This design was run with modified .lib files in place of the original ASAP7 PDK's. Gate delays, capacitances and power were changed (see the excerpt below), so these are not the results of the original ASAP7. The PDK's .lef, .gds and wire RC files are unchanged.

==> config.mk <==
export PLATFORM = asap7
export DESIGN_NAME = fetch_ref_luma_wr_flat
export DESIGN_NICKNAME = d
export VERILOG_FILES = /design/src/rtl/fetch_ref_luma_wr_if.sv /design/src/rtl/fetch_ref_luma_wr.sv /design/src/flat_wrapper.sv
export SDC_FILE = /design/constraint.sdc
export NUM_CORES = 1
export LEC_CHECK = 0
export BC_NLDM_LIB_FILES = /design/modified/asap7sc7p5t_AO_RVT_FF_nldm_211120.lib /design/modified/asap7sc7p5t_INVBUF_RVT_FF_nldm_220122.lib /design/modified/asap7sc7p5t_OA_RVT_FF_nldm_211120.lib /design/modified/asap7sc7p5t_SIMPLE_RVT_FF_nldm_211120.lib /design/modified/asap7sc7p5t_SEQ_RVT_FF_nldm_220123.lib
export BUFFER_PORTS_ARGS = -buffer_cell BUFx2_ASAP7_75t_R
export CORE_MARGIN = 1
export CORE_UTILIZATION = 55
export CORNER = BC
export DETAILED_ROUTE_END_ITERATION = 7
export GPL_TIMING_DRIVEN = 0
export PLACE_DENSITY = 0.81
export SLEW_MARGIN = 25
export SYNTH_ARGS = -nofsm -noshare
export SYNTH_HDL_FRONTEND = slang
export SYNTH_SLANG_ARGS = --single-unit
==> constraint.sdc <==
# times in ps, capacitances in fF
create_clock -name clk -period 540 [get_ports clk]
set_clock_uncertainty 15 [all_clocks]
set_input_delay 135 -clock clk [delete_from_list [all_inputs] [get_ports clk]]
set_output_delay 135 -clock clk [all_outputs]
set_load 2 [all_outputs]
==> src/rtl/fetch_ref_luma_wr_if.sv <==
// Fetch-bus beat handshake and reference-store write port shared by the luma store filler.
// slave is the filler's view; master is the view of the bus source / store model.
`ifndef PIXEL_WIDTH
`define PIXEL_WIDTH 8
`endif

interface fetch_ref_luma_wr_if #(
    parameter int BEAT_W = 16 * `PIXEL_WIDTH,
    parameter int ROW_W  = 96 * `PIXEL_WIDTH,
    parameter int ADDR_W = 7
);
    logic              ext_valid_i;
    logic [BEAT_W-1:0] ext_data_i;
    logic              ext_ready_o;
    logic              wrif_en_o;
    logic [ADDR_W-1:0] wrif_addr_o;
    logic [ROW_W-1:0]  wrif_data_o;

    modport slave (
        input  ext_valid_i,
        input  ext_data_i,
        output ext_ready_o,
        output wrif_en_o,
        output wrif_addr_o,
        output wrif_data_o
    );

    modport master (
        output ext_valid_i,
        output ext_data_i,
        input  ext_ready_o,
        input  wrif_en_o,
        input  wrif_addr_o,
        input  wrif_data_o
    );
endinterface

==> src/rtl/fetch_ref_luma_wr.sv <==
// Packs 16-pixel fetch beats into 96-pixel rows and writes them at circular row addresses
// of the reference luma store, yielding to reads. Define REF_LUMA_STAT_EN to add stall_cnt_o.
`ifndef PIXEL_WIDTH
`define PIXEL_WIDTH 8
`endif

module fetch_ref_luma_wr #(
    parameter int BEAT_PIX = 16,
    parameter int ROW_PIX  = 96,
    parameter int ROW_NUM  = 96,
    parameter int ADDR_W   = 7
) (
    input  logic               clk,
    input  logic               rstn,
    input  logic               start_i,
    input  logic [ADDR_W-1:0]  start_row_i,
    input  logic [ADDR_W-1:0]  rows_i,
    input  logic               rd_busy_i,
    fetch_ref_luma_wr_if.slave bus,
    output logic               busy_o,
    output logic               done_o
`ifdef REF_LUMA_STAT_EN
    ,
    output logic [15:0]        stall_cnt_o
`endif
);
    localparam int BEAT_W = BEAT_PIX * `PIXEL_WIDTH;
    localparam int ROW_W  = ROW_PIX * `PIXEL_WIDTH;
    localparam int BEATS  = ROW_PIX / BEAT_PIX;
    localparam int BCNT_W = (BEATS > 1) ? $clog2(BEATS) : 1;
    localparam logic [ADDR_W:0]   L_ROW_NUM_X = (ADDR_W+1)'(ROW_NUM);
    localparam logic [ADDR_W-1:0] L_ROW_NUM   = ADDR_W'(ROW_NUM);
    localparam logic [BCNT_W-1:0] L_LAST_BEAT = BCNT_W'(BEATS - 1);

    typedef enum logic [1:0] {
        ST_IDLE  = 2'd0,
        ST_FILL  = 2'd1,
        ST_WRITE = 2'd2,
        ST_DONE  = 2'd3
    } state_t;

    state_t             r_state;
    state_t             w_state_nxt;
    logic [BCNT_W-1:0]  r_beat_cnt;
    logic [ADDR_W-1:0]  r_row_cnt;
    logic [ADDR_W-1:0]  r_start_row;
    logic [ADDR_W-1:0]  r_rows;
    logic [ADDR_W-1:0]  r_addr;
    logic [ROW_W-1:0]   r_row_buf;
    logic [ADDR_W-1:0]  w_rows_clamp;
    logic               w_start;
    logic               w_hs;
    logic               w_last_beat;
    logic               w_wr;
    logic               w_last_row;

    // Sum is one bit wider so a single conditional subtract gives the circular row.
    function automatic logic [ADDR_W-1:0] f_row_addr(input logic [ADDR_W-1:0] base,
                                                     input logic [ADDR_W-1:0] ofs);
        logic [ADDR_W:0] sum;
        sum = {1'b0, base} + {1'b0, ofs};
        if (sum >= L_ROW_NUM_X) begin
            sum = sum - L_ROW_NUM_X;
        end
        return sum[ADDR_W-1:0];
    endfunction

    assign w_rows_clamp = (rows_i > L_ROW_NUM) ? L_ROW_NUM : rows_i;
    assign w_start      = (r_state == ST_IDLE) && start_i;
    assign w_hs         = (r_state == ST_FILL) && bus.ext_valid_i;
    assign w_last_beat  = w_hs && (r_beat_cnt == L_LAST_BEAT);
    assign w_wr         = (r_state == ST_WRITE) && !rd_busy_i;
    assign w_last_row   = (r_row_cnt == (r_rows - ADDR_W'(1)));

    assign bus.ext_ready_o = (r_state == ST_FILL);
    assign bus.wrif_en_o   = w_wr;
    assign bus.wrif_addr_o = r_addr;
    assign bus.wrif_data_o = r_row_buf;
    assign busy_o          = (r_state != ST_IDLE);
    assign done_o          = (r_state == ST_DONE);

    // State register.
    always_ff @(posedge clk or negedge rstn) begin
        if (!rstn) begin
            r_state <= ST_IDLE;
        end else begin
            r_state <= w_state_nxt;
        end
    end

    // Next-state decode.
    always_comb begin
        w_state_nxt = r_state;
        case (r_state)
            ST_IDLE: begin
                if (start_i) begin
                    w_state_nxt = (w_rows_clamp == ADDR_W'(0)) ? ST_DONE : ST_FILL;
                end else begin
                    w_state_nxt = ST_IDLE;
                end
            end
            ST_FILL: begin
                if (w_last_beat) begin
                    w_state_nxt = ST_WRITE;
                end else begin
                    w_state_nxt = ST_FILL;
                end
            end
            ST_WRITE: begin
                if (w_wr) begin
                    w_state_nxt = w_last_row ? ST_DONE : ST_FILL;
                end else begin
                    w_state_nxt = ST_WRITE;
                end
            end
            ST_DONE: w_state_nxt = ST_IDLE;
            default: w_state_nxt = ST_IDLE;
        endcase
    end

    // Job latch, beat/row counters; the row address is fixed before WRITE is entered.
    always_ff @(posedge clk or negedge rstn) begin
        if (!rstn) begin
            r_start_row <= '0;
            r_rows      <= '0;
            r_beat_cnt  <= '0;
            r_row_cnt   <= '0;
            r_addr      <= '0;
        end else if (w_start) begin
            r_start_row <= f_row_addr(start_row_i, ADDR_W'(0));
            r_rows      <= w_rows_clamp;
            r_beat_cnt  <= '0;
            r_row_cnt   <= '0;
        end else if (w_hs) begin
            if (w_last_beat) begin
                r_beat_cnt <= '0;
                r_addr     <= f_row_addr(r_start_row, r_row_cnt);
            end else begin
                r_beat_cnt <= r_beat_cnt + BCNT_W'(1);
            end
        end else if (w_wr && !w_last_row) begin
            r_row_cnt <= r_row_cnt + ADDR_W'(1);
        end
    end

    // Row buffer: beat k fills pixels 16k..16k+15, beat 0 in the MSBs.
    always_ff @(posedge clk or negedge rstn) begin
        if (!rstn) begin
            r_row_buf <= '0;
        end else if (w_hs) begin
            for (int k = 0; k < BEATS; k++) begin
                if (r_beat_cnt == BCNT_W'(k)) begin
                    r_row_buf[(BEATS-1-k)*BEAT_W +: BEAT_W] <= bus.ext_data_i;
                end
            end
        end
    end

`ifdef REF_LUMA_STAT_EN
    logic [15:0] r_stall_cnt;
    logic        w_stall;

    assign w_stall = ((r_state == ST_FILL) && !bus.ext_valid_i) ||
                     ((r_state == ST_WRITE) && rd_busy_i);

    // Saturating count of source-starved and read-blocked cycles.
    always_ff @(posedge clk or negedge rstn) begin
        if (!rstn) begin
            r_stall_cnt <= 16'h0000;
        end else if (w_start) begin
            r_stall_cnt <= 16'h0000;
        end else if (w_stall && (r_stall_cnt != 16'hFFFF)) begin
            r_stall_cnt <= r_stall_cnt + 16'h0001;
        end
    end

    assign stall_cnt_o = r_stall_cnt;
`endif

endmodule

==> src/flat_wrapper.sv <==
// flat-port wrapper written by rule: the top's interface ports become plain ports
module fetch_ref_luma_wr_flat 
#(
    parameter int BEAT_PIX = 16,
    parameter int ROW_PIX  = 96,
    parameter int ROW_NUM  = 96,
    parameter int ADDR_W   = 7
)
  (clk, rstn, start_i, start_row_i, rows_i, rd_busy_i, busy_o, done_o, bus_ext_valid_i, bus_ext_data_i, bus_ext_ready_o, bus_wrif_en_o, bus_wrif_addr_o, bus_wrif_data_o);
  fetch_ref_luma_wr_if #(.ADDR_W(ADDR_W)) bus_i ();
  input  logic clk;
  input  logic rstn;
  input  logic start_i;
  input  logic [ADDR_W-1:0] start_row_i;
  input  logic [ADDR_W-1:0] rows_i;
  input  logic rd_busy_i;
  output logic busy_o;
  output logic done_o;
  input wire logic [$bits(bus_i.ext_valid_i)-1:0] bus_ext_valid_i;
  input wire logic [$bits(bus_i.ext_data_i)-1:0] bus_ext_data_i;
  output wire logic [$bits(bus_i.ext_ready_o)-1:0] bus_ext_ready_o;
  output wire logic [$bits(bus_i.wrif_en_o)-1:0] bus_wrif_en_o;
  output wire logic [$bits(bus_i.wrif_addr_o)-1:0] bus_wrif_addr_o;
  output wire logic [$bits(bus_i.wrif_data_o)-1:0] bus_wrif_data_o;
  assign bus_i.ext_valid_i = bus_ext_valid_i;
  assign bus_i.ext_data_i = bus_ext_data_i;
  assign bus_ext_ready_o = bus_i.ext_ready_o;
  assign bus_wrif_en_o = bus_i.wrif_en_o;
  assign bus_wrif_addr_o = bus_i.wrif_addr_o;
  assign bus_wrif_data_o = bus_i.wrif_data_o;
  fetch_ref_luma_wr #(.BEAT_PIX(BEAT_PIX), .ROW_PIX(ROW_PIX), .ROW_NUM(ROW_NUM), .ADDR_W(ADDR_W)) u_core (.clk(clk), .rstn(rstn), .start_i(start_i), .start_row_i(start_row_i), .rows_i(rows_i), .rd_busy_i(rd_busy_i), .bus(bus_i), .busy_o(busy_o), .done_o(done_o));
endmodule
==> asap7_excerpts/config.mk <==
# Some lines of asap7/config.mk
# A value set with ?= is a default, which the design's own settings replace.
export DONT_USE_CELLS          = *x1p*_ASAP7* *xp*_ASAP7*
export DONT_USE_CELLS          += SDF* ICG*
export MIN_ROUTING_LAYER       ?= M2
export MIN_CLK_ROUTING_LAYER   ?= M4
export MAX_ROUTING_LAYER       ?= M7
==> asap7_excerpts/tech.lef <==
# Some lines of asap7/lef/asap7_tech_1x_201209.lef
LAYER M2
  TYPE ROUTING ;
  DIRECTION HORIZONTAL ;
  WIDTH 0.018 ;
  PITCH 0.045 0.036 ;
END M2
LAYER M3
  TYPE ROUTING ;
  DIRECTION VERTICAL ;
  PITCH 0.036 ;
  WIDTH 0.018 ;
END M3
LAYER M4
  TYPE ROUTING ;
  DIRECTION HORIZONTAL ;
  PITCH 0.048 ;
  WIDTH 0.024 ;
END M4
LAYER M5
  TYPE ROUTING ;
  DIRECTION VERTICAL ;
  PITCH 0.048 ;
  WIDTH 0.024 ;
END M5
LAYER M6
  TYPE ROUTING ;
  DIRECTION HORIZONTAL ;
  PITCH 0.064 ;
  WIDTH 0.032 ;
END M6
LAYER M7
  TYPE ROUTING ;
  DIRECTION VERTICAL ;
  PITCH 0.064 ;
  WIDTH 0.032 ;
  TYPE ROUTING ;
  DIRECTION VERTICAL ;
END M7
# Some lines of asap7/lef/asap7sc7p5t_28_R_1x_220121a.lef
SITE asap7sc7p5t
  CLASS CORE ;
  SIZE 0.054 BY 0.270 ;
END asap7sc7p5t
==> asap7_excerpts/setRC.tcl <==
# Some lines of asap7/setRC.tcl
# kohm/um and fF/um, for estimates until the routed wires are extracted.
set_layer_rc -layer M2 -resistance 4.62311E-02 -capacitance 1.84542E-01
set_layer_rc -layer M3 -resistance 3.63251E-02 -capacitance 1.53955E-01
set_layer_rc -layer M4 -resistance 2.03083E-02 -capacitance 1.89434E-01
set_layer_rc -layer M5 -resistance 1.93005E-02 -capacitance 1.71593E-01
set_layer_rc -layer M6 -resistance 1.18619E-02 -capacitance 1.76146E-01
set_layer_rc -layer M7 -resistance 1.25311E-02 -capacitance 1.47030E-01
set_wire_rc -signal -resistance 3.23151E-02 -capacitance 1.73323E-01
set_wire_rc -clock -resistance 5.13971E-02 -capacitance 1.44549E-01
==> asap7_excerpts/modified/cells.lib <==
/* modified .lib (not the original values) */
/* An excerpt, not the whole library; the values are the modified ones that the flow read. Cells:
   for some kinds of gate, the type with the most instances after synthesis of run 1. Some cells of
   the worst setup path after layout of run 1 are included. Delay tables are given for some arcs of
   that path, cut to the rows and columns near its slews and loads. Further tables are examples,
   with their first few index points only. Units and nominal conditions, the same in each file, are
   given once. Other cells, attributes and tables are omitted. */
/* /design/modified/asap7sc7p5t_AO_RVT_FF_nldm_211120.lib (modified) */
library (asap7sc7p5t_AO_RVT_FF_nldm_211120) {
  delay_model : table_lookup;
  capacitive_load_unit (1,ff);
  leakage_power_unit : "1pW";
  time_unit : "1ps";
  voltage_unit : "1V";
  input_threshold_pct_fall : 50;
  input_threshold_pct_rise : 50;
  nom_voltage : 0.77;
  output_threshold_pct_fall : 50;
  output_threshold_pct_rise : 50;
  slew_lower_threshold_pct_fall : 10;
  slew_lower_threshold_pct_rise : 10;
  slew_upper_threshold_pct_fall : 90;
  slew_upper_threshold_pct_rise : 90;
  lu_table_template (delay_template_7x7_x1) {
    variable_1 : input_net_transition;
    variable_2 : total_output_net_capacitance;
  }
  power_lut_template (power_template_7x7_x1) {
    variable_1 : input_transition_time;
    variable_2 : total_output_net_capacitance;
  }
  cell (AO21x1_ASAP7_75t_R) {
    area : 0.08748;
    leakage_power () {
      value : 73.8136;
    }
    pin (Y) {
      direction : output;
      function : "(A1 * A2) + (B)";
      timing () {
        related_pin : "A1";
        timing_sense : positive_unate;
        timing_type : combinational;
        cell_rise (delay_template_7x7_x1) {
          index_1 ("5, 10, 20");
          index_2 ("0.72, 1.44");
          values ( \
            "16.1202, 19.094", \
            "17.268, 20.2467", \
            "19.1684, 22.2016" \
          );
        }
      }
      internal_power () {
        related_pin : "B";
        when : "(!A1 * !A2)";
        rise_power (power_template_7x7_x1) {
          index_1 ("5, 10, 20");
          index_2 ("0.72, 1.44");
          values ( \
            "0.112107, 0.117381", \
            "0.106724, 0.111064", \
            "0.103572, 0.107506" \
          );
        }
      }
    }
    pin (A1) {
      direction : input;
      capacitance : 0.576607;
    }
    pin (A2) {
      direction : input;
      capacitance : 0.589781;
    }
    pin (B) {
      direction : input;
      capacitance : 0.590051;
    }
  }
}
/* /design/modified/asap7sc7p5t_INVBUF_RVT_FF_nldm_220122.lib (modified) */
library (asap7sc7p5t_INVBUF_RVT_FF_nldm_211120) {
  lu_table_template (delay_template_7x7_x1) {
    variable_1 : input_net_transition;
    variable_2 : total_output_net_capacitance;
  }
  cell (BUFx2_ASAP7_75t_R) {
    area : 0.0729;
    leakage_power () {
      value : 146.124;
    }
    pin (Y) {
      direction : output;
      function : "A";
      timing () {
        related_pin : "A";
        timing_sense : positive_unate;
        timing_type : combinational;
        cell_rise (delay_template_7x7_x1) {
          index_1 ("5, 10, 20");
          index_2 ("1.44, 2.88");
          values ( \
            "26.6926, 31.5033", \
            "29.9, 34.6984", \
            "35.584, 40.3524" \
          );
        }
      }
    }
    pin (A) {
      direction : input;
      capacitance : 0.41547;
    }
  }
  cell (BUFx3_ASAP7_75t_R) {
    area : 0.08748;
    pin (Y) {
      direction : output;
      function : "A";
      timing () {
        related_pin : "A";
        timing_sense : positive_unate;
        timing_type : combinational;
        cell_fall (delay_template_7x7_x1) {
          index_1 ("10, 20");
          index_2 ("2.88, 5.76");
          values ( \
            "32.0337, 37.6696", \
            "38.4411, 44.0877" \
          );
        }
      }
    }
    pin (A) {
      direction : input;
      capacitance : 0.499329;
    }
  }
  cell (INVx1_ASAP7_75t_R) {
    area : 0.04374;
    leakage_power () {
      value : 55.4475;
    }
    pin (Y) {
      direction : output;
      function : "!A";
      timing () {
        related_pin : "A";
        timing_sense : negative_unate;
        timing_type : combinational;
        cell_rise (delay_template_7x7_x1) {
          index_1 ("10, 20, 40");
          index_2 ("0.72, 1.44");
          values ( \
            "8.20021, 10.8778", \
            "10.7711, 14.3277", \
            "14.3624, 19.0789" \
          );
        }
      }
    }
    pin (A) {
      direction : input;
      capacitance : 0.574321;
    }
  }
}
/* /design/modified/asap7sc7p5t_OA_RVT_FF_nldm_211120.lib (modified) */
library (asap7sc7p5t_OA_RVT_FF_nldm_211120) {
  lu_table_template (delay_template_7x7_x1) {
    variable_1 : input_net_transition;
    variable_2 : total_output_net_capacitance;
  }
  cell (OA21x2_ASAP7_75t_R) {
    area : 0.10206;
    leakage_power () {
      value : 138.52;
    }
    pin (Y) {
      direction : output;
      function : "(A1 * B) + (A2 * B)";
      timing () {
        related_pin : "A1";
        timing_sense : positive_unate;
        timing_type : combinational;
        cell_rise (delay_template_7x7_x1) {
          index_1 ("5, 10");
          index_2 ("1.44, 2.88, 5.76");
          values ( \
            "21.9343, 25.4833, 31.5623", \
            "23.9839, 27.5337, 33.608" \
          );
        }
      }
    }
    pin (A1) {
      direction : input;
      capacitance : 0.463768;
    }
    pin (A2) {
      direction : input;
      capacitance : 0.486368;
    }
    pin (B) {
      direction : input;
      capacitance : 0.477241;
    }
  }
}
/* /design/modified/asap7sc7p5t_SIMPLE_RVT_FF_nldm_211120.lib (modified) */
library (asap7sc7p5t_SIMPLE_RVT_FF_nldm_250407) {
  lu_table_template (delay_template_7x7) {
    variable_1 : input_net_transition;
    variable_2 : total_output_net_capacitance;
  }
  power_lut_template (power_template_7x7) {
    variable_1 : input_transition_time;
    variable_2 : total_output_net_capacitance;
  }
  cell (AND2x2_ASAP7_75t_R) {
    area : 0.08748;
    cell_leakage_power : 96.8729;
    leakage_power () {
      value : 96.8729;
    }
    pin (Y) {
      direction : output;
      function : "(A * B)";
      internal_power () {
        related_pin : "B";
        rise_power (power_template_7x7) {
          index_1 ("5, 10");
          index_2 ("1.44, 2.88, 5.76");
          values ( \
            "0.692969, 0.71611, 0.738383", \
            "0.68249, 0.702718, 0.727244" \
          );
        }
      }
    }
    pin (A) {
      direction : input;
      capacitance : 0.463732;
    }
    pin (B) {
      direction : input;
      capacitance : 0.473149;
    }
  }
  cell (AND3x1_ASAP7_75t_R) {
    area : 0.08748;
    pin (Y) {
      direction : output;
      function : "(A * B * C)";
      timing () {
        related_pin : "A";
        timing_sense : positive_unate;
        timing_type : combinational;
        cell_rise (delay_template_7x7) {
          index_1 ("10, 20");
          index_2 ("0.72, 1.44, 2.88");
          values ( \
            "28.3928, 32.6429, 39.9294", \
            "32.5484, 36.8208, 44.1303" \
          );
        }
      }
    }
    pin (A) {
      direction : input;
      capacitance : 0.535724;
    }
    pin (B) {
      direction : input;
      capacitance : 0.502207;
    }
    pin (C) {
      direction : input;
      capacitance : 0.529242;
    }
  }
  cell (MAJx2_ASAP7_75t_R) {
    area : 0.13122;
    cell_leakage_power : 174.746;
    leakage_power () {
      value : 174.746;
    }
    pin (Y) {
      direction : output;
      function : "(A * B) + (A * C) + (B * C)";
      timing () {
        related_pin : "A";
        timing_sense : positive_unate;
        timing_type : combinational;
        cell_rise (delay_template_7x7) {
          index_1 ("5, 10");
          index_2 ("1.44, 2.88");
          values ( \
            "30.1424, 34.8059", \
            "32.7622, 37.4184" \
          );
        }
      }
    }
    pin (A) {
      direction : input;
      capacitance : 0.455461;
    }
    pin (B) {
      direction : input;
      capacitance : 0.862983;
    }
    pin (C) {
      direction : input;
      capacitance : 0.743171;
    }
  }
  cell (NAND2x1_ASAP7_75t_R) {
    area : 0.08748;
    cell_leakage_power : 84.7064;
    leakage_power () {
      value : 84.7064;
    }
    pin (Y) {
      direction : output;
      function : "(!A) + (!B)";
      timing () {
        related_pin : "A";
        timing_sense : negative_unate;
        timing_type : combinational;
        cell_rise (delay_template_7x7) {
          index_1 ("5, 10, 20");
          index_2 ("0.72, 1.44, 2.88");
          values ( \
            "13.5711, 17.0751, 23.8863", \
            "16.4395, 19.9644, 26.8219", \
            "21.515, 25.7091, 32.837" \
          );
        }
      }
    }
    pin (A) {
      direction : input;
      capacitance : 1.0574;
    }
    pin (B) {
      direction : input;
      capacitance : 1.05894;
    }
  }
  cell (NOR2x1_ASAP7_75t_R) {
    area : 0.08748;
    cell_leakage_power : 84.8649;
    leakage_power () {
      value : 84.8649;
    }
    pin (Y) {
      direction : output;
      function : "(!A * !B)";
      timing () {
        related_pin : "A";
        timing_sense : negative_unate;
        timing_type : combinational;
        cell_rise (delay_template_7x7) {
          index_1 ("5, 10, 20");
          index_2 ("0.72, 1.44, 2.88");
          values ( \
            "7.41358, 9.47765, 13.5147", \
            "8.74522, 10.8752, 14.9324", \
            "10.4608, 13.0003, 17.5085" \
          );
        }
      }
    }
    pin (A) {
      direction : input;
      capacitance : 0.849763;
    }
    pin (B) {
      direction : input;
      capacitance : 0.861268;
    }
  }
  cell (OR4x1_ASAP7_75t_R) {
    area : 0.10206;
    cell_leakage_power : 62.8269;
    leakage_power () {
      value : 62.8269;
    }
    pin (Y) {
      direction : output;
      function : "(A) + (B) + (C) + (D)";
      timing () {
        related_pin : "A";
        timing_sense : positive_unate;
        timing_type : combinational;
        cell_rise (delay_template_7x7) {
          index_1 ("5, 10, 20");
          index_2 ("0.72, 1.44");
          values ( \
            "14.6002, 17.6147", \
            "16.6863, 19.7045", \
            "19.5619, 22.6403" \
          );
        }
      }
    }
    pin (A) {
      direction : input;
      capacitance : 0.479559;
    }
    pin (B) {
      direction : input;
      capacitance : 0.447961;
    }
    pin (C) {
      direction : input;
      capacitance : 0.447004;
    }
    pin (D) {
      direction : input;
      capacitance : 0.460223;
    }
  }
  cell (TIEHIx1_ASAP7_75t_R) {
    area : 0.04374;
    cell_leakage_power : 0.916737;
    leakage_power () {
      value : 0.916737;
    }
    pin (H) {
      direction : output;
      function : "1";
    }
  }
  cell (XNOR2x2_ASAP7_75t_R) {
    area : 0.16038;
    cell_leakage_power : 162.083;
    leakage_power () {
      value : 162.083;
    }
    pin (Y) {
      direction : output;
      function : "(A * B) + (!A * !B)";
      timing () {
        related_pin : "A";
        timing_sense : non_unate;
        timing_type : combinational;
        cell_rise (delay_template_7x7) {
          index_1 ("5, 10");
          index_2 ("1.44, 2.88, 5.76");
          values ( \
            "27.1632, 30.1335, 35.4663", \
            "28.6768, 31.6542, 36.9816" \
          );
        }
      }
    }
    pin (A) {
      direction : input;
      capacitance : 0.85497;
    }
    pin (B) {
      direction : input;
      capacitance : 0.801329;
    }
  }
}
/* /design/modified/asap7sc7p5t_SEQ_RVT_FF_nldm_220123.lib (modified) */
library (asap7sc7p5t_SEQ_RVT_FF_nldm_220123) {
  lu_table_template (delay_template_7x7) {
    variable_1 : input_net_transition;
    variable_2 : total_output_net_capacitance;
  }
  power_lut_template (passive_power_template_7x1) {
    variable_1 : input_transition_time;
  }
  cell (DFFASRHQNx1_ASAP7_75t_R) {
    area : 0.37908;
    leakage_power () {
      value : 343.208;
    }
    pin (QN) {
      direction : output;
      function : "IQN";
      timing () {
        related_pin : "CLK";
        timing_sense : non_unate;
        timing_type : rising_edge;
        cell_fall (delay_template_7x7) {
          index_1 ("10, 20, 40");
          index_2 ("0.72, 1.44");
          values ( \
            "40.7184, 44.9164", \
            "43.7168, 47.9081", \
            "48.1574, 52.3451" \
          );
        }
      }
    }
    pin (CLK) {
      direction : input;
      capacitance : 0.342143;
      internal_power () {
        when : "(!D * !RESETN * !SETN * !QN)";
        rise_power (passive_power_template_7x1) {
          index_1 ("5, 10");
          values ( \
            "0.411435, 0.405482" \
          );
        }
      }
    }
    pin (D) {
      direction : input;
      capacitance : 0.423932;
    }
    pin (RESETN) {
      direction : input;
      capacitance : 0.545978;
    }
    pin (SETN) {
      direction : input;
      capacitance : 0.791833;
    }
    ff (IQN,IQNN) {
      clear : "!SETN";
      clocked_on : "CLK";
      next_state : "!D";
      preset : "!RESETN";
    }
  }
}
Results with the modified .lib:
======== Cells and area after synthesis of run 1, for the excerpt's cell types ========
instances and area
  cell type         count  area (um^2)
  DFFASRHQNx1       801    303.643
  INVx1             800    34.992
  AO21x1            643    56.250
  AND2x2            527    46.102
  NOR2x1            266    23.270
  BUFx2             75     5.468
  BUFx3             51     4.461
  AND3x1            15     1.312
  NAND2x1           12     1.050
  OR4x1             11     1.123
  XNOR2x2           8      1.283
  OA21x2            8      0.816
  MAJx2             4      0.525
  TIEHIx1           1      0.044
  other types (21)  267    30.924
  total             3489   511.262

======== Slew, load and delay along the final worst setup path of run 1 ========
Extracted parasitics: loads include the wires, and delays are computed at the effective capacitance, not at the whole load.
launch
  path type ............................... register to output
  launch clock arrival .................... 157.7 ps
arc by arc
  cell type    arc      edge in and out  input wire delay (ps)  input transition (ps)  fanout  load (fF)  cell delay (ps)
  DFFASRHQNx1  CLK->QN  rise->fall       0.0                    22.8                   1       0.61       43.7
  BUFx3        A->Y     fall->fall       0.1                    14.4                   7       5.29       39.3
  INVx1        A->Y     fall->rise       0.6                    26.1                   2       1.09       13.9
  AND3x1       A->Y     rise->rise       0.1                    16.4                   1       0.48       29.6
  BUFx2        A->Y     rise->rise       0.0                    12.7                   3       2.03       33.3
  BUFx2        A->Y     rise->rise       0.1                    19.6                   1       2.29       38.1
at the end point
  arrival time ............................ 356.6 ps
  data required time ...................... 390.0 ps
  setup slack ............................. 33.4 ps

Results with the modified .lib:
==> results.ini, run 1 <==
[clock_network]
cts_resized=0
ctsHoldBuffers=96
cts_setup_buffers=0
cts-buffers-inserted=46
path_clk_slew_ps=23
cts_buffer_depth=3
clk_latency_ps=158
cts_tree=done
cts_root_buf=BUFx8
h-tree-depth=2
cts_sinks=801

[placed_design]
place_inst=5507
port-buffer-count=925
gp_congestion=0.611
place_ws_ps=-28.8
dp_hpwl_um=11500

[logic_synthesis]
synth_cell_types=35
async_flop_share_pct=100
synthTopCellsByArea=DFFASRHQNx1 59%, AO21x1 11%, AND2x2 9.0%
synth_warnings=1
synth_flop_cell=DFFASRHQNx1
yosysTopAreaCell=DFFASRHQNx1
yosys_register_bits=801
syn_area_um2=511
synth_seq_area_share_pct=59.4
synth_top_area_share_pct=59.4
synth.avg_cell_area_um2=0.147
synthesis.instances=3489

[timing]
relSlewSlack_pct=54.2
fin_crit_ps=507
finalHoldViolCount=0
finalSetupViolations=0
slew_violations=0
fin_crit_sh_pct=93.8
max_freq_mhz=1970
setup-tns-final_ps=0
layout_setup_ws_ps=33.4
worst_slew_pin_slew_ps=146
rsz0062_at_grt=no

[global_route]
grt_remaining_overflow=0
grt_usage_pct=16.5
grt_pass1_wl_um=21200
grt_pass1_vias=34000
grt_max_degree=71

[route]
wl_um=15000
viasPerCell=6.86
remaining_drc_errors=0
drt_pass1_iterations=5
wl_per_cell_um=2.62
ant_nets=0
drt-initial-drc-count=992
vias=39100

[run]
cap_violations=0

[critical_path]
start_kind=flop
critPathArrivalTime_ps=357
path_max_fanout=7
cp-end-kind=output port
crit_type=flop to output port
crit_required_ps=390

[cells_and_area]
post-route-util_pct=70.9
nets=5532
final_layout_size_suffix_gt1_share_pct=37.4
layoutNonFillerInstCount=5700
area_growth_pct=27.8
diodes=0

[pwr]
p_leak_nw=461
p_total_w=0.0114
powerDensity_mw_per_mm2=17400
vdd_drop_max_mv=5.07

[floorplan]
num_rows=112
start_util_pct=55.5
die_w_um=32.5
die_area_mm2=0.00106
die-height_um=32.5
ios=926
core_area_um2=921

[worst_hold_path]
min_path_type=input pin to async pin

[run_status]
status=finished clean

-- cell usage in the layout (no fill, tap or decap), drive strengths merged, types with 8 or more instances in the layout --
| cell | instances |
|---|---|
| BUF | 1308 |
| INV | 812 |
| DFFASRHQN | 801 |
| TIEHI | 801 |
| AO21 | 789 |
| AND2 | 527 |
| NOR2 | 266 |
| AND3 | 15 |
| NAND2 | 12 |
| OR4 | 11 |
| AND4 | 10 |
| OR3 | 9 |
| XNOR2 | 8 |
| OA21 | 8 |
-- layer usage --
metal	vias to the layer above	wire, um	track usage, %
M7	-	0	0
M6	0	9	0.0827
M5	6	672	3.41
M4	645	2900	7.70
M3	3984	7110	33.6
M2	21100	4270	37.1
M1	13400	-	-
-- power breakdown --
group	switching (W)	internal, W	leakage (nW)
clock	0.000610	0.000979	31.9
combinational	0.00246	0.00239	267
sequential	0.000426	0.00453	162
-- final timing paths --
check	startpoint	end	slack, ps	cells after the start
max	u_core.r_state[1]$_DFF_PN0_	bus_wrif_en_o	33	5
min	rstn	u_core.bus.wrif_data_o[209]$_DFFE_PN0P_	8	2
max reg2reg	u_core.r_row_cnt[0]$_DFFE_PN0P_	u_core.bus.wrif_addr_o[6]$_DFFE_PN0P_	37	13
min reg2reg	u_core.bus.wrif_data_o[362]$_DFFE_PN0P_	u_core.bus.wrif_data_o[362]$_DFFE_PN0P_	40	2
max in group asynchronous	rstn	u_core.bus.wrif_data_o[142]$_DFFE_PN0P_	49	7
min in group clk	bus_ext_data_i[51]	u_core.bus.wrif_data_o[435]$_DFFE_PN0P_	8	2
-- area by class of cell --
cell class / instances / area (um^2)
Sequential cell: 801 / 304
Timing Repair Buffer: 1045 / 79.3
Clock inverter: 11 / 0.773
Clock buffer: 74 / 18.9
Fill cell: 4574 / 268
Multi-Input combinational cell: 1697 / 154
Tap cell: 281 / 8.19
Inverter: 801 / 35.1
Tie cell: 801 / 35.0
Buffer: 189 / 18.9
-- cells in the mapped netlist (4+ instances only) --
| cell type | n |
|---|---|
| AO21x2 | 146 |
| MAJx2 | 4 |
| OAI21x1 | 6 |
| AND3x1 | 15 |
| OR2x2 | 7 |
| XNOR2x2 | 8 |
| AND2x2 | 527 |
| AND4x1 | 9 |
| BUFx3 | 51 |
| OA21x2 | 8 |
| OR4x1 | 11 |
| BUFx4f | 9 |
| BUFx6f | 54 |
| NOR2x1 | 266 |
| DFFASRHQNx1 | 801 |
| AO21x1 | 643 |
| BUFx2 | 75 |
| OR3x1 | 9 |
| INVx1 | 800 |
| NAND2x1 | 12 |
| XOR2x2 | 6 |
-- stage by stage --
step,hold slack (ps),instance area [um^2]
final,8.05,653
after global routing,0.478,653
after CTS,0.197,652
after detailed placement,39.4,626
after global placement,39.5,622
after floorplan,38.9,546
-- cell families (layout without fill, tap and decap cells) --
logic type      count (synthesis)  after routing  share of synthesized area [%]
other cells                     1            801                        0.00856
xor+xnor                       14             14                          0.439
compound gates                813            813                           14.5
fa+ha+maj                       7              7                          0.222
simple gates                  863            863                           14.9
buf+inv                       990           2120                           10.5
flops                         801            801                           59.4
-- state kept, by name, indices dropped and copies added, names as in the netlist --
name                    cells
u_core.r_start_row          7
u_core.bus.wrif_data_o    768
u_core.bus.wrif_addr_o      7
u_core.r_rows               7
u_core.r_beat_cnt           3
u_core.r_row_cnt            7
u_core.r_state              2
-- critical path: stages, from the launching register on --
cell and delay, ps:
DFFASRHQNx1 44, BUFx3 39, INVx1 14, AND3x1 30
BUFx2 33, BUFx2 38
No activity file was read; power rests on OpenSTA's default activity.
==> inputs of run 2 (changes only) <==
==> constraint.sdc (replaced) <==
# times in ps, capacitances in fF
create_clock -name clk -period 560 [get_ports clk]
set_clock_uncertainty 15 [all_clocks]
set_input_delay 140 -clock clk [delete_from_list [all_inputs] [get_ports clk]]
set_output_delay 140 -clock clk [all_outputs]
set_load 2 [all_outputs]
Results with the modified .lib:
==> run 2 against run 1 <==
Count of clock-buffer cells in the layout unchanged. Cell count decreased by 1.2%. Combinational power decreased by 4%. Clock power decreased by 4%. Sequential share of layout area increased by 0.37 points. Global-route usage decreased by 0.092 points. First-iteration DRC count increased by 1.1%. Cell area decreased by 0.79%. Setup slack improved by 15 ps. Die area unchanged.
==> results.ini, run 2 (synthesized netlist as in run 1, its figures left out) <==
[run_status]
status=finished clean  ; unchanged

[global_route]
m3_usage_pct=33.4  ; was 33.6%
top_usage_layer=M2  ; unchanged
grt_max_degree=71  ; unchanged
grt_usage_pct=16.4  ; was 16.5%
grt.m2_usage_pct=36.9  ; was 37.1%
grt_pass1_vias=33700  ; was 34000
grtUsagem4_pct=7.71  ; was 7.70%
grt_pass1_wl_um=21100  ; was 21200 um
grt_remaining_overflow=0  ; unchanged

[clock_network]
cts_root_buf=BUFx8  ; unchanged
cts-buffers-inserted=46  ; unchanged
cts_buffer_depth=3  ; unchanged
h-tree-depth=2  ; unchanged
cts_resized=0  ; unchanged
path_clk_slew_ps=24  ; was 23 ps
cts_setup_buffers=0  ; unchanged
cts_tree=done  ; unchanged
cts_sinks=801  ; unchanged
clk_latency_ps=159  ; was 158 ps

[floorplan]
die-height_um=32.5  ; unchanged
die_w_um=32.5  ; unchanged
core_area_um2=921  ; unchanged
die_area_mm2=0.00106  ; unchanged
start_util_pct=55.5  ; unchanged
num_rows=112  ; unchanged
ios=926  ; unchanged

[critical_path]
path_max_fanout=7  ; unchanged
cp-end-kind=output port  ; unchanged
crit_type=flop to output port  ; unchanged
critPathArrivalTime_ps=356  ; was 357 ps
start_kind=flop  ; unchanged
crit_required_ps=405  ; was 390 ps

[pwr]
powerDensity_mw_per_mm2=16900  ; was 17400 mW/mm^2
vdd_drop_max_mv=4.89  ; was 5.07 mV
p_leak_nw=456  ; was 461 nW

[route]
vias=38700  ; was 39100
viasPerCell=6.87  ; was 6.86
ant_nets=0  ; unchanged
wl_um=14900  ; was 15000 um
remaining_drc_errors=0  ; unchanged
drt_pass1_iterations=5  ; unchanged
drt-initial-drc-count=1003  ; was 992
wl_per_cell_um=2.64  ; was 2.62 um

[timing]
whs_ps=7.13  ; was 8.05 ps
slew_violations=0  ; unchanged
rsz0062_at_grt=no  ; unchanged
worst_slew_pin_slew_ps=149  ; was 146 ps
fin_crit_sh_pct=91.3
max_freq_mhz=1960
finalHoldViolCount=0  ; unchanged
fin_crit_ps=511
relSlewSlack_pct=53.4  ; was 54.2%
finalSetupViolations=0  ; unchanged
layout_setup_ws_ps=48.6  ; was 33.4 ps

[cells_and_area]
final_layout_size_suffix_gt1_share_pct=36.6  ; was 37.4%
area_growth_pct=26.8  ; was 27.8%
fill_cells=4638  ; was 4574
final_common_cell=BUFx2  ; unchanged
design_area_um2=648  ; was 653 um^2
final_cell_mix=1043 x BUFx2, 801 x DFFASRHQNx1, 801 x TIEHIx1, 800 x INVx1, 643 x AO21x1  ; was 1114 x BUFx2, 801 x DFFASRHQNx1, 801 x TIEHIx1, 800 x INVx1, 643 x AO21x1
post-route-util_pct=70.4  ; was 70.9%
largest_reg_flops=768  ; unchanged
multiInputGateArea_um2=154  ; unchanged
diodes=0  ; unchanged
nets=5461  ; was 5532
seqCellArea_um2=304  ; unchanged

[run]
cap_violations=0  ; unchanged

[worst_hold_path]
min_path_type=input pin to flop  ; was input pin to async pin

[placed_design]
dp_hpwl_um=11500  ; unchanged
gp_congestion=0.611  ; unchanged
place_ws_ps=-13.8  ; was -28.8 ps
post_dp_cell_area_um2=626  ; unchanged
port-buffer-count=925  ; unchanged

[run 2: changes by cell type in the layout (fill, tap and decap cells not counted)]
| cell | delta |
|---|---|
| BUFx2 | -71 |
[run 2: area by class of cell]
type / instances / area share [%]
sequential: 801 / 46.8
clock buffer: 74 / 2.91
clock inverter: 11 / 0.119
tie: 801 / 5.41
buffer: 189 / 2.91
tap: 281 / 1.26
inverter: 801 / 5.41
timing repair buffer: 974 / 11.4
multi-input combinational: 1697 / 23.7
[run 2: layer usage]
metal | wire, um | part of all wire, %
M2 | 4290 | 29
M3 | 7040 | 47
M4 | 2850 | 19
M5 | 673 | 4.5
M6 | 25 | 0.17
M7 | 0 | 0
[run 2: critical path, cell delays in order (launching register included)]
cell and delay [ps]:
DFFASRHQNx1 44, BUFx3 39, INVx1 14, AND3x1 29, BUFx2 32, BUFx2 37
[run 2: final timing paths]
kind / depth (start not counted) / from / endpoint / slack, ps
setup / recovery: 5 / u_core.r_state[1]$_DFF_PN0_ / bus_wrif_en_o / 49
hold / removal: 2 / bus_ext_data_i[120] / u_core.bus.wrif_data_o[504]$_DFFE_PN0P_ / 7
setup reg to reg: 13 / u_core.r_row_cnt[0]$_DFFE_PN0P_ / u_core.bus.wrif_addr_o[6]$_DFFE_PN0P_ / 59
hold reg to reg: 2 / u_core.bus.wrif_data_o[599]$_DFFE_PN0P_ / u_core.bus.wrif_data_o[599]$_DFFE_PN0P_ / 40
max in group asynchronous: 7 / rstn / u_core.bus.wrif_data_o[142]$_DFFE_PN0P_ / 50
min in group asynchronous: 2 / rstn / u_core.bus.wrif_data_o[209]$_DFFE_PN0P_ / 13
[run 2: timing repair]
action                     in CTS  in global routing
setup endpoints to repair       0                  0
hold endpoints to repair       98                  7
hold buffers                   33                  4
[run 2: power by group]
part           internal [W]  leakage [nW]  switching, W
clock network      0.000944          31.9      0.000586
logic               0.00230           262       0.00236
registers           0.00437           162      0.000411
[run 2: stage by stage]
stage / setup TNS [ps] / total power, W / std cells
after global routing: 0 / 0.0113 / 5629
after floorplan: 0 / 0.00775 / 4289
after detailed placement: -610 / 0.00948 / 5507
after CTS: 0 / 0.0110 / 5625
after global placement: -859827 / 0.00960 / 5495
final: 0 / 0.0110 / 5629
